File: config.mk
export PLATFORM = asap7
export DESIGN_NAME = queue_ctrl
export DESIGN_NICKNAME = d
export VERILOG_FILES = /design/src/rtl/queue_ctrl.sv
export SDC_FILE = /design/constraint.sdc
export NUM_CORES = 1
export LEC_CHECK = 0
export BUFFER_PORTS_ARGS = -buffer_cell BUFx2_ASAP7_75t_R
export CORE_MARGIN = 2.5
export CORE_UTILIZATION = 40
export CORNER = BC
export DETAILED_ROUTE_END_ITERATION = 16
export GPL_TIMING_DRIVEN = 0
export PLACE_DENSITY = 0.71
export REMOVE_ABC_BUFFERS = 1
export SLEW_MARGIN = 20
export SYNTH_ARGS = -nofsm -noshare
export SYNTH_HDL_FRONTEND = slang
export SYNTH_SLANG_ARGS = --single-unit
File: constraint.sdc
# times in ps, capacitances in fF
create_clock -name clk -period 320 [get_ports clk]
set_clock_uncertainty 20 [all_clocks]
set_input_delay 96 -clock clk [delete_from_list [all_inputs] [get_ports clk]]
set_output_delay 96 -clock clk [all_outputs]
set_load 1 [all_outputs]
File: src/rtl/queue_ctrl.sv
// -----------------------------------------------------------------------------
// queue_ctrl
//
// Fill controller for the 4-byte instruction queue (an 8-bit-in, 32-bit-out
// shift register). It fetches bytes from instruction memory over a req/ack
// handshake. Each accepted byte pulses the queue shift enable. The controller
// tracks how many fresh bytes the queue holds, and presents the word as valid
// to the decoder once all four bytes are fresh.
//
// Ports
//   clk         in   system clock, rising edge
//   rst         in   asynchronous reset, active low
//   mem_req     out  byte fetch request
//   mem_addr    out  byte address of the current fetch (the program counter)
//   mem_ack     in   memory data valid this cycle (data goes straight to queue)
//   q_en        out  queue shift enable, same edge as the accepted byte
//   q_valid     out  queue holds 4 fresh bytes
//   q_count     out  number of fresh bytes in the queue, 0..4
//   word_addr   out  address of the oldest byte (queue MSB byte)
//   dec_take    in   decoder consumes the current word
//   flush       in   branch/redirect, discard queue contents
//   flush_addr  in   new fetch address on flush
//   bus_err     out  fetch timeout flag
//
// Optional feature (macro QCTRL_TIMEOUT_EN): a wait counter moves the
// controller to an error state after TIMEOUT fetch cycles without mem_ack.
// Only flush or reset leave that state. When the macro is undefined, bus_err
// is tied low and a fetch waits for an ack indefinitely.
// -----------------------------------------------------------------------------
module queue_ctrl #(
    parameter int unsigned       ADDR_W     = 16,
    parameter logic [ADDR_W-1:0] RESET_ADDR = '0,
    parameter int unsigned       TIMEOUT    = 15
) (
    input  logic              clk,
    input  logic              rst,
    output logic              mem_req,
    output logic [ADDR_W-1:0] mem_addr,
    input  logic              mem_ack,
    output logic              q_en,
    output logic              q_valid,
    output logic [2:0]        q_count,
    output logic [ADDR_W-1:0] word_addr,
    input  logic              dec_take,
    input  logic              flush,
    input  logic [ADDR_W-1:0] flush_addr,
    output logic              bus_err
);

    // The wait counter is 4 bits wide, so TIMEOUT must fit in 1..15.
    if (TIMEOUT == 0 || TIMEOUT > 15) begin : g_bad_timeout
        $error("queue_ctrl: TIMEOUT must be in 1..15");
    end

    typedef enum logic [1:0] {
        ST_IDLE,
        ST_FETCH,
        ST_FULL
`ifdef QCTRL_TIMEOUT_EN
        , ST_ERR
`endif
    } state_e;

    state_e            state_q, state_d;
    logic [ADDR_W-1:0] pc_q, pc_d;
    logic [ADDR_W-1:0] word_addr_q, word_addr_d;
    logic [2:0]        count_q, count_d;

`ifdef QCTRL_TIMEOUT_EN
    localparam logic [3:0] WAIT_LAST = 4'(TIMEOUT - 1);

    logic [3:0] wait_q, wait_d;
    logic       bus_err_q, bus_err_d;
`endif

    always_ff @(posedge clk or negedge rst) begin
        if (!rst) begin
            state_q     <= ST_IDLE;
            pc_q        <= RESET_ADDR;
            word_addr_q <= RESET_ADDR;
            count_q     <= '0;
`ifdef QCTRL_TIMEOUT_EN
            wait_q      <= '0;
            bus_err_q   <= 1'b0;
`endif
        end else begin
            state_q     <= state_d;
            pc_q        <= pc_d;
            word_addr_q <= word_addr_d;
            count_q     <= count_d;
`ifdef QCTRL_TIMEOUT_EN
            wait_q      <= wait_d;
            bus_err_q   <= bus_err_d;
`endif
        end
    end

    always_comb begin
        state_d     = state_q;
        pc_d        = pc_q;
        word_addr_d = word_addr_q;
        count_d     = count_q;
        mem_req     = 1'b0;
        q_en        = 1'b0;
`ifdef QCTRL_TIMEOUT_EN
        wait_d      = wait_q;
        bus_err_d   = bus_err_q;
`endif

        // Flush overrides everything outside IDLE. A coincident ack is
        // dropped (no shift) and a coincident take is ignored.
        if (flush && state_q != ST_IDLE) begin
            state_d     = ST_FETCH;
            pc_d        = flush_addr;
            word_addr_d = flush_addr;
            count_d     = '0;
`ifdef QCTRL_TIMEOUT_EN
            wait_d      = '0;
            bus_err_d   = 1'b0;
`endif
        end else begin
            case (state_q)
                ST_IDLE: begin
                    state_d = ST_FETCH;
`ifdef QCTRL_TIMEOUT_EN
                    wait_d  = '0;
`endif
                end
                ST_FETCH: begin
                    mem_req = 1'b1;
                    if (mem_ack) begin
                        q_en    = 1'b1;
                        pc_d    = pc_q + ADDR_W'(1);
                        count_d = count_q + 3'd1;
                        // The first fresh byte becomes the oldest byte of the word.
                        if (count_q == 3'd0) begin
                            word_addr_d = pc_q;
                        end
                        if (count_q == 3'd3) begin
                            state_d = ST_FULL;
                        end
`ifdef QCTRL_TIMEOUT_EN
                        wait_d = '0;
                    end else if (wait_q == WAIT_LAST) begin
                        state_d   = ST_ERR;
                        bus_err_d = 1'b1;
                    end else begin
                        wait_d = wait_q + 4'd1;
`endif
                    end
                end
                ST_FULL: begin
                    // Queue is held. Consuming the word restarts the fill;
                    // the stale bytes get shifted out by the refill.
                    if (dec_take) begin
                        count_d = '0;
                        state_d = ST_FETCH;
`ifdef QCTRL_TIMEOUT_EN
                        wait_d  = '0;
`endif
                    end
                end
                default: begin
                    state_d = state_q;
                end
            endcase
        end
    end

    assign mem_addr  = pc_q;
    assign q_valid   = (state_q == ST_FULL);
    assign q_count   = count_q;
    assign word_addr = word_addr_q;

`ifdef QCTRL_TIMEOUT_EN
    assign bus_err = bus_err_q;
`else
    assign bus_err = 1'b0;
`endif

endmodule

==> results of run 1 <==
-- registers in the layout (all words and copies together) (netlist names) --
signal,flops
mem_addr,16
q_count,3
state_q,2
word_addr,16
-- critical path, delay by kind of cell --
kind / cells / cell delay, ps
buf+inv: 3 / 47
simple gates: 2 / 48
-- routing by layer --
layer / vias to the layer above / track usage, % / wire length, µm
M1: 970 / - / -
M2: 1383 / 10.3 / 292
M3: 146 / 9.08 / 368
M4: 37 / 2.85 / 95
M5: 0 / 2.02 / 51
M6: 0 / 0 / 0
M7: - / 0 / 0
-- stage by stage --
stage | power, W | hold slack (ps) | setup WS [ps]
floorplan | 0.000306 | 32.5 | 58.2
global placement | 0.000360 | 34.8 | 8.11
detailed placement | 0.000362 | 34.2 | 7.88
CTS | 0.000489 | 36.0 | 11.5
global route | 0.000503 | 37.2 | 4.36
finish | 0.000484 | 36.5 | 10.2
-- worst max-delay path by stage --
| stage | start | endpoint | slack, ps | cells past startpoint |
|---|---|---|---|---|
| CTS | flush | q_en | 12 | 5 |
| finish | flush | q_en | 10 | 5 |
| global route | flush | q_en | 4 | 5 |
| floorplan | state_q[0] | mem_addr[13] | 58 | 4 |
| detailed placement | flush | q_en | 8 | 5 |
| global placement | flush | q_en | 8 | 5 |
-- layout make-up --
cell class | count | share of cell area, %
timing repair buffer | 60 | 10.8
clock buffer | 8 | 2.33
sequential | 37 | 34.4
multi-input combinational | 148 | 39.4
tie | 38 | 4.08
inverter | 41 | 4.40
tap | 64 | 4.58
-- kinds of logic (layout without fill, tap and decap cells) --
| group | Yosys count | count (layout) | share of synthesized area, % |
|---|---|---|---|
| flops | 37 | 37 | 42.4 |
| compound gates | 47 | 47 | 17.7 |
| simple gates | 93 | 93 | 26.9 |
| other cells | 2 | 38 | 0.264 |
| xor+xnor | 8 | 8 | 3.87 |
| buf+inv | 55 | 109 | 8.94 |
-- cells in the mapped netlist (all sizes together) --
library cell  instances  area (µm²)
AO31                  5        1.17
AO221                 3       0.437
OR5                   4       0.481
AND5                  1       0.117
TIEHI                 1      0.0437
AO32                  1       0.117
INV                  41        1.79
NOR2                  1      0.0875
NOR3                  1       0.160
OA211                14        1.63
BUF                  14        1.17
OAI21                 6       0.700
AND2                 16        1.46
DFFASRHQN            37        14.0
OA31                  1       0.219
AOI22                 1       0.146
XNOR2                 8        1.28
OR4                   9       0.933
AO21                 14        1.22
TIELO                 1      0.0437
OR3                  37        3.50
AND3                 15        1.31
OR2                   4       0.350
NAND2                 5       0.496
AOI21                 1       0.117
OA21                  1       0.102
-- power by group through the flow --
| stage | Clock, W | Sequential, W | Combinational, W |
|---|---|---|---|
| floorplan | 0 | 0.000191 | 0.000116 |
| global placement | 0 | 0.000193 | 0.000168 |
| detailed placement | 0 | 0.000193 | 0.000169 |
| CTS | 0.000131 | 0.000189 | 0.000169 |
| global route | 0.000135 | 0.000190 | 0.000177 |
| finish | 0.000129 | 0.000189 | 0.000166 |
==> results.sh, run 1 <==
export IMPL_outcome="finished, final reports clean"
export IMPL_vias=2536
export IMPL_dpl_hpwl_um=585
export IMPL_regToRegSetupSlack_ps=40
export IMPL_finalMaxSlewViolations=0
export IMPL_final_cell_mix="BUFx2 (63), INVx1 (41), DFFASRHQNx1 (37), TIEHIx1 (37), OR3x1 (31)"
export IMPL_hold_path_class="flop to flop"
export IMPL_layout_commonest_cell="BUFx2"
export IMPL_drc=0
export IMPL_clockRootBuffer="BUFx2"
export IMPL_fp_row_count=32
export IMPL_setup_tns_ps=0
export IMPL_min_from="q_count[2]"
export IMPL_fin_cells=396
export IMPL_power_leakage_nw=20.6
export IMPL_cts_tree="done"
export IMPL_nets=352
export IMPL_synth_distinct_cells=32
export IMPL_path_max_fanout=7
export IMPL_start_util_pct=42.5
export IMPL_finalHoldViolCount=0
export IMPL_power_density_nw_per_um2=11900
export IMPL_gp_congestion=0.511
export IMPL_r2r_end="mem_addr[12]"
export IMPL_via_per_inst=6.40
export IMPL_die_x_um=14.1
export IMPL_drive_above_1_share_pct=38.0
export IMPL_drt_total_wl_um=808
export IMPL_cp_start_kind="input port"
export IMPL_timing_slew_headroom_pct=39.5
export IMPL_worst_path_most_repeated_cell="BUFx2"
export IMPL_p_int_w=0.000326
export IMPL_setup_violations=0
export IMPL_antennaDiodeCount=0
export IMPL_hold_buffers=0
export IMPL_cts_htree_levels=2
export IMPL_core_um2=77.9
export IMPL_tightest_slew_ps=194
export IMPL_power_switching_w=0.000158
export IMPL_seq_power_share_pct=39.0
export IMPL_dr_pass1_iters=2
export IMPL_worst_ep_arrival_time_ps=194
export IMPL_routedWlPerCell_um=2.04
export IMPL_place_inst=386
export IMPL_syn_avg_cell_area_um2=0.137
export IMPL_ioPinCount=60
export IMPL_reg2regPathDepth=4
export IMPL_dieArea_um2=199
export IMPL_min_to="q_count[2]"
export IMPL_ys_seq_area_share_pct=42.4
export IMPL_die_h_um=14.1
export IMPL_required_ps=204
export IMPL_area_growth_synth_to_final_pct=23.0
export IMPL_r2r_start="state_q[1]"
export IMPL_cts_setup_buffers=2
export IMPL_ant_nets=0
export IMPL_rsz0062_at_grt="false"
export IMPL_power_frac_comb_pct=34.3
export IMPL_ir_drop_uv=2840
export IMPL_maxCapViolations=0
export IMPL_clock_sinks=37
export IMPL_grt_max_degree=40
export IMPL_whs_path_depth=1
export IMPL_switching_share_pct=32.7
export IMPL_portBuffers=58
export IMPL_multi_input_area_um2=16.0
export IMPL_max_freq_mhz=3230
export IMPL_post_cts_resized=0
export IMPL_regArea_um2=14.0
export IMPL_slowest_delay_ps=26
export IMPL_fin_util_pct=52.3
export IMPL_netlist_instances=242
export IMPL_first_iter_violations=59
export IMPL_n_fill_cell=438
export IMPL_synthesis_area_um2=33.1
export IMPL_crit_chain="BUFx2 > NOR2x1 > NAND2x1 > INVx1 > BUFx2"
export IMPL_cts_buffers=5
export IMPL_crit_path_top_delay_cell="NAND2x1"
export IMPL_clk_pin_slew_ps=25
export IMPL_grt_pass1_wl_um=1250
export IMPL_place_area_um2=39.6
export IMPL_yosys_warnings=1
export IMPL_grtUsageTotal_pct=4.93
export IMPL_clock_path_buffers=2
export IMPL_clock_power_share_pct=26.6
export IMPL_worst_setup_path_type="input port to output port"
export IMPL_grt_pass1_vias=2425
export IMPL_period_share_pct=96.8
export IMPL_finalCriticalPeriod_ps=310
export IMPL_gr_total_overflow=0
export IMPL_clock_latency_ps=40
export IMPL_stdcell_area_um2=40.7
export IMPL_synth_seq_cells=37
export IMPL_end_kind="output port"
Power figures use the tool's default switching activity.
==> inputs of run 2 (changes only) <==
- CELL_PAD_IN_SITES_DETAIL_PLACEMENT: not set -> 1
- CELL_PAD_IN_SITES_GLOBAL_PLACEMENT: not set -> 1
- PLACE_DENSITY: 0.71 -> 0.85
==> run 2 against run 1 <==
  * Die area stayed put
  * Sequential cell count stayed put
  * Power hardly changed
  * Combinational power hardly changed
  * Cell count stayed put
  * Routed wire length is 5.6% higher
  * Core utilization is 0.056 points lower
  * Final area is 0.11% lower
  * Highest routed layer unchanged
==> results.sh, run 2 (synthesis results as in run 1) <==
export IMPL_outcome="finished, final reports clean"
export IMPL_die_h_um=14.1
export IMPL_clockRootBuffer="BUFx2"
export IMPL_clock_path_buffers=2
export IMPL_layout_commonest_cell="BUFx2"
export IMPL_gp_congestion=0.509
export IMPL_p_total_w=0.000483
export IMPL_worst_ep_arrival_time_ps=191
export IMPL_ir_drop_uv=3050
export IMPL_pre_cts_ws_ps=9.00
export IMPL_hold_buffers=0
export IMPL_finalHoldViolCount=0
export IMPL_rsz0062_at_grt="false"
export IMPL_finalCriticalPeriod_ps=307
export IMPL_worst_setup_path_type="input port to output port"
export IMPL_die_x_um=14.1
export IMPL_cts_tree="done"
export IMPL_routedWlPerCell_um=2.15
export IMPL_max_freq_mhz=3250
export IMPL_ioPinCount=60
export IMPL_wl_m4_um=108
export IMPL_end_kind="output port"
export IMPL_dr_wl_m3_um=395
export IMPL_cp_start_kind="input port"
export IMPL_power_density_nw_per_um2=11900
export IMPL_clk_pin_slew_ps=26
export IMPL_setup_tns_ps=0
export IMPL_nets=352
export IMPL_gr_total_overflow=0
export IMPL_path_max_fanout=7
export IMPL_vias=2601
export IMPL_setup_violations=0
export IMPL_required_ps=204
export IMPL_dieArea_um2=199
export IMPL_via_per_inst=6.57
export IMPL_period_share_pct=96.1
export IMPL_fp_row_count=32
export IMPL_dpl_hpwl_um=629
export IMPL_start_util_pct=42.5
export IMPL_clock_latency_ps=39
export IMPL_grt_pass1_vias=2507
export IMPL_power_leakage_nw=20.5
export IMPL_core_um2=77.9
export IMPL_grt_max_degree=40
export IMPL_drive_above_1_share_pct=38.0
export IMPL_dr_pass1_iters=4
export IMPL_grtUsageTotal_pct=5.12
export IMPL_drc=0
export IMPL_portBuffers=58
export IMPL_antennaDiodeCount=0
export IMPL_finalMaxSlewViolations=0
export IMPL_clock_sinks=37
export IMPL_cts_htree_levels=2
export IMPL_routed_top_layer="M5"
export IMPL_first_iter_violations=70
export IMPL_post_cts_resized=0
export IMPL_hold_path_class="flop to flop"
export IMPL_hold_ws_ps=36.9
export IMPL_maxCapViolations=0
export IMPL_ant_nets=0
export IMPL_final_cell_mix="BUFx2 (64), INVx1 (41), DFFASRHQNx1 (37), TIEHIx1 (37), OR3x1 (31)"
export IMPL_cts_buffers=5
export IMPL_drt_total_wl_um=853
export IMPL_timing_slew_headroom_pct=37.7
export IMPL_grt_pass1_wl_um=1300
export IMPL_tightest_slew_ps=199
export IMPL_setup_slack_ps=12.6
export IMPL_area_growth_synth_to_final_pct=22.9
export IMPL_m2_length_um=309
[run 2: layout make-up]
type | count | area (µm²)
Clock buffer | 8 | 0.904
Tie cell | 38 | 1.66
Sequential cell | 37 | 14.0
Fill cell | 599 | 37.2
Tap cell | 64 | 1.87
Multi-Input combinational cell | 148 | 16.0
Timing Repair Buffer | 60 | 4.40
Inverter | 41 | 1.79
[run 2: stage by stage]
step	std cells	utilization (%)	instance area (µm²)
after floorplan	264	-	33.5
after global placement	386	50.8	39.6
after detailed placement	386	50.8	39.6
after CTS	396	52.2	40.7
after global routing	396	52.2	40.7
final	396	52.2	40.7
[run 2: worst max-delay path, stage by stage]
cell     delay [ps]
BUFx2            19
NOR2x1           21
NAND2x1          25
INVx1            11
BUFx2            16
[run 2: power by group]
group	leakage, nW	internal [W]	switching [W]
logic	15.5	0.0000846	0.0000827
clock network	0.718	0.0000672	0.0000600
registers	4.32	0.000171	0.0000178
[run 2: per-layer routing]
| metal | up-vias | track usage (%) |
|---|---|---|
| M7 | - | 0 |
| M6 | 0 | 0 |
| M5 | 0 | 1.74 |
| M4 | 35 | 3.09 |
| M3 | 144 | 9.46 |
| M2 | 1452 | 10.8 |
| M1 | 970 | - |
[run 2: path summary, 6_finish.rpt]
path                       slack [ps]  depth (start not counted)  startpoint            to
setup / recovery                   13                          5       flush          q_en
hold / removal                     37                          1  q_count[2]    q_count[2]
setup reg to reg                   42                          4  state_q[1]  word_addr[0]
hold reg to reg                    37                          1  q_count[2]    q_count[2]
max in group asynchronous         200                          1         rst   mem_addr[0]
min in group asynchronous          56                          1         rst  word_addr[4]
[run 2: timing repair]
action                                  CTS  global route
endpoints found under the setup margin    1             0
setup buffers                             2             0
hold endpoints to repair                  0             0
==> inputs of run 3 (changes only) <==
- ABC_AREA: not set -> 1
- CORE_UTILIZATION: 40 -> 45
- PLACE_DENSITY: 0.85 -> 0.92
==> run 3 against run 2 <==
  * Worst setup slack lost 2.2 ps
  * Critical path type is now flop to output port
  * Clock power is essentially flat
  * Routed wire length grew 6.4%
  * Sequential power is 56% higher
  * Synthesized cell count increased by 34%
  * Core utilization increased by 4.4 points
  * Sequential share of layout area shrank 4.5 points
  * Register-to-register slack got worse by 29 ps
  * Critical endpoint unchanged
  * Worst hold slack got worse by 17 ps
==> results.sh, run 3 <==
export IMPL_outcome="finished, final reports clean"
export IMPL_path_max_fanout=5
export IMPL_min_from="word_addr[7]"
export IMPL_yosys_warnings=1
export IMPL_fin_util_pct=56.6
export IMPL_grt_pass1_wl_um=1450
export IMPL_ant_nets=0
export IMPL_crit_path_top_delay_cell="DFFASRHQNx1"
export IMPL_ys_seq_area_share_pct=35.5
export IMPL_setup_violations=0
export IMPL_cts_tree="done"
export IMPL_synth_seq_cells=37
export IMPL_routedWlPerCell_um=1.89
export IMPL_clockRootBuffer="BUFx2"
export IMPL_required_ps=204
export IMPL_max_freq_mhz=3230
export IMPL_slowest_delay_ps=61
export IMPL_die_x_um=14.4
export IMPL_gr_total_overflow=0
export IMPL_worst_path_most_repeated_cell="NOR2x1"
export IMPL_yosysTopAreaCellShare_pct=35.5
export IMPL_clk_pin_slew_ps=25
export IMPL_syn_avg_cell_area_um2=0.121
export IMPL_cp_start_kind="flop"
export IMPL_worst_ep_arrival_time_ps=194
export IMPL_first_iter_violations=59
export IMPL_grt_pass1_vias=2930
export IMPL_hold_path_class="flop to flop"
export IMPL_r2r_end="word_addr[8]"
export IMPL_post_cts_resized=0
export IMPL_worst_setup_path_type="flop to output port"
export IMPL_reg2regPathDepth=5
export IMPL_grtUsageTotal_pct=5.33
export IMPL_synthTopCellsByCount="NOR2x1 (53), INVx1 (46), NAND2x1 (45), DFFASRHQNx1 (37), AO21x1 (29)"
export IMPL_power_leakage_nw=22.2
export IMPL_finalMaxSlewViolations=0
export IMPL_fp_row_count=33
export IMPL_dieArea_um2=206
export IMPL_end_kind="output port"
export IMPL_synthesis_area_um2=39.5
export IMPL_wl_m4_um=101
export IMPL_drt_total_wl_um=908
export IMPL_grt_max_degree=38
export IMPL_regToRegSetupSlack_ps=13
export IMPL_tightest_slew_ps=221
export IMPL_netlist_instances=325
export IMPL_ioPinCount=60
export IMPL_power_density_nw_per_um2=17100
export IMPL_period_share_pct=96.7
export IMPL_r2r_start="state_q[0]"
export IMPL_drc=0
export IMPL_whs_path_depth=1
export IMPL_yosysMostFrequentCell="NOR2x1"
export IMPL_netlist_top_cell_by_area="DFFASRHQNx1"
export IMPL_final_cell_mix="BUFx2 (64), NOR2x1 (53), INVx1 (46), NAND2x1 (45)"
export IMPL_dpl_hpwl_um=730
export IMPL_place_inst=473
export IMPL_ir_drop_uv=4370
export IMPL_antennaDiodeCount=0
export IMPL_fin_cells=481
export IMPL_m2_length_um=331
export IMPL_ys_top_cells_by_area="DFFASRHQNx1 (36%), NOR2x1 (12%), NAND2x1 (10%), OAI21x1 (7.7%), AO21x1 (6.4%)"
export IMPL_core_um2=82.8
export IMPL_synth_async_reset_ratio_pct=100
export IMPL_maxCapViolations=0
export IMPL_timing_slew_headroom_pct=30.8
export IMPL_clock_sinks=37
export IMPL_nets=435
export IMPL_crit_chain="INVx2 > NOR2x1 > NAND2x2 > NOR2x1 > BUFx2"
export IMPL_synth_distinct_cells=25
export IMPL_crit_buf_inv=2
export IMPL_min_to="word_addr[7]"
export IMPL_dr_pass1_iters=2
export IMPL_cts_htree_levels=2
export IMPL_layout_commonest_cell="BUFx2"
export IMPL_clock_latency_ps=39
export IMPL_finalHoldViolCount=0
export IMPL_drive_above_1_share_pct=24.8
export IMPL_finalCriticalPeriod_ps=310
export IMPL_synth_ff_type="DFFASRHQNx1"
export IMPL_gp_congestion=0.521
export IMPL_dr_wl_m3_um=440
export IMPL_cts_buffers=5
export IMPL_area_growth_synth_to_final_pct=18.7
export IMPL_vias=2893
export IMPL_cts_setup_buffers=0
export IMPL_path_delay_family="flip-flops"
export IMPL_portBuffers=58
export IMPL_rsz0062_at_grt="false"
export IMPL_die_h_um=14.4
export IMPL_n_fill_cell=668
export IMPL_start_util_pct=47.7
export IMPL_via_per_inst=6.01
export IMPL_hold_buffers=0
export IMPL_clock_path_buffers=2
[run 3: changes by cell type in the layout (fill, tap and decap cells not counted), moves of 6 or more]
cell | previous run | this run
AND3x1 | 15 | 7
NAND2x1 | 4 | 45
OR3x4 | 6 | 0
AOI21x1 | 1 | 19
XNOR2x2 | 8 | 0
AO21x1 | 14 | 29
OR3x1 | 31 | 1
OR4x1 | 8 | 2
OAI21x1 | 6 | 26
NOR2x1 | 1 | 53
AND2x2 | 15 | 24
OA211x2 | 14 | 1
[run 3: report_power, final]
group	leakage, nW	internal (W)	total, W	switching (W)
sequential	4.28	0.000236	0.000295	0.0000587
clock	0.718	0.0000672	0.000127	0.0000596
combinational	17.2	0.000168	0.000381	0.000213
[run 3: metrics by stage]
stage / TNS (ps) / hold slack (ps) / setup WS (ps) / power (W) / instance area, µm²
after global placement: -282 / 18.0 / -20.8 / 0.000679 / 46.0
after global routing: 0 / 21.1 / 0.410 / 0.000839 / 46.9
after floorplan: 0 / 17.0 / 38.4 / 0.000572 / 39.8
final: 0 / 19.9 / 10.5 / 0.000802 / 46.9
after detailed placement: -331 / 19.6 / -23.3 / 0.000688 / 46.0
after CTS: 0 / 20.1 / 9.92 / 0.000813 / 46.9
[run 3: kinds of logic after synthesis]
family | share of synthesized area (%)
AOI/OAI and AO/OA | 22.5
buffers and inverters | 8.87
DFF | 35.5
other | 0.222
and+or+nand+nor | 32.8
[run 3: layer usage]
layer	vias up	share of wire [%]	global-route usage, %
M3	132	48	10.8
M6	0	0	0
M5	2	3.9	1.52
M1	1155	-	-
M7	-	0	0
M4	35	11	3.11
M2	1569	36	10.4
[run 3: worst max path at each step]
stage	from	endpoint	slack, ps	cells after the start
6_report	state_q[1]	q_en	10	5
5_1_grt	state_q[1]	q_en	0.4	5
4_1_cts	state_q[1]	q_en	10	5
3_5_place_dp	flush	word_addr[9]	-23	5
3_3_place_gp	flush	word_addr[2]	-21	5
2_1_floorplan	flush	word_addr[10]	38	4
[run 3: final cells by class]
class	count	area, µm²	area share, %
tap	66	1.92	4.11
tie	38	1.66	3.55
inverter	50	2.26	4.82
multi-input combinational	224	21.9	46.6
timing repair buffer	58	4.23	9.02
clock buffer	8	0.904	1.93
sequential	37	14.0	29.9
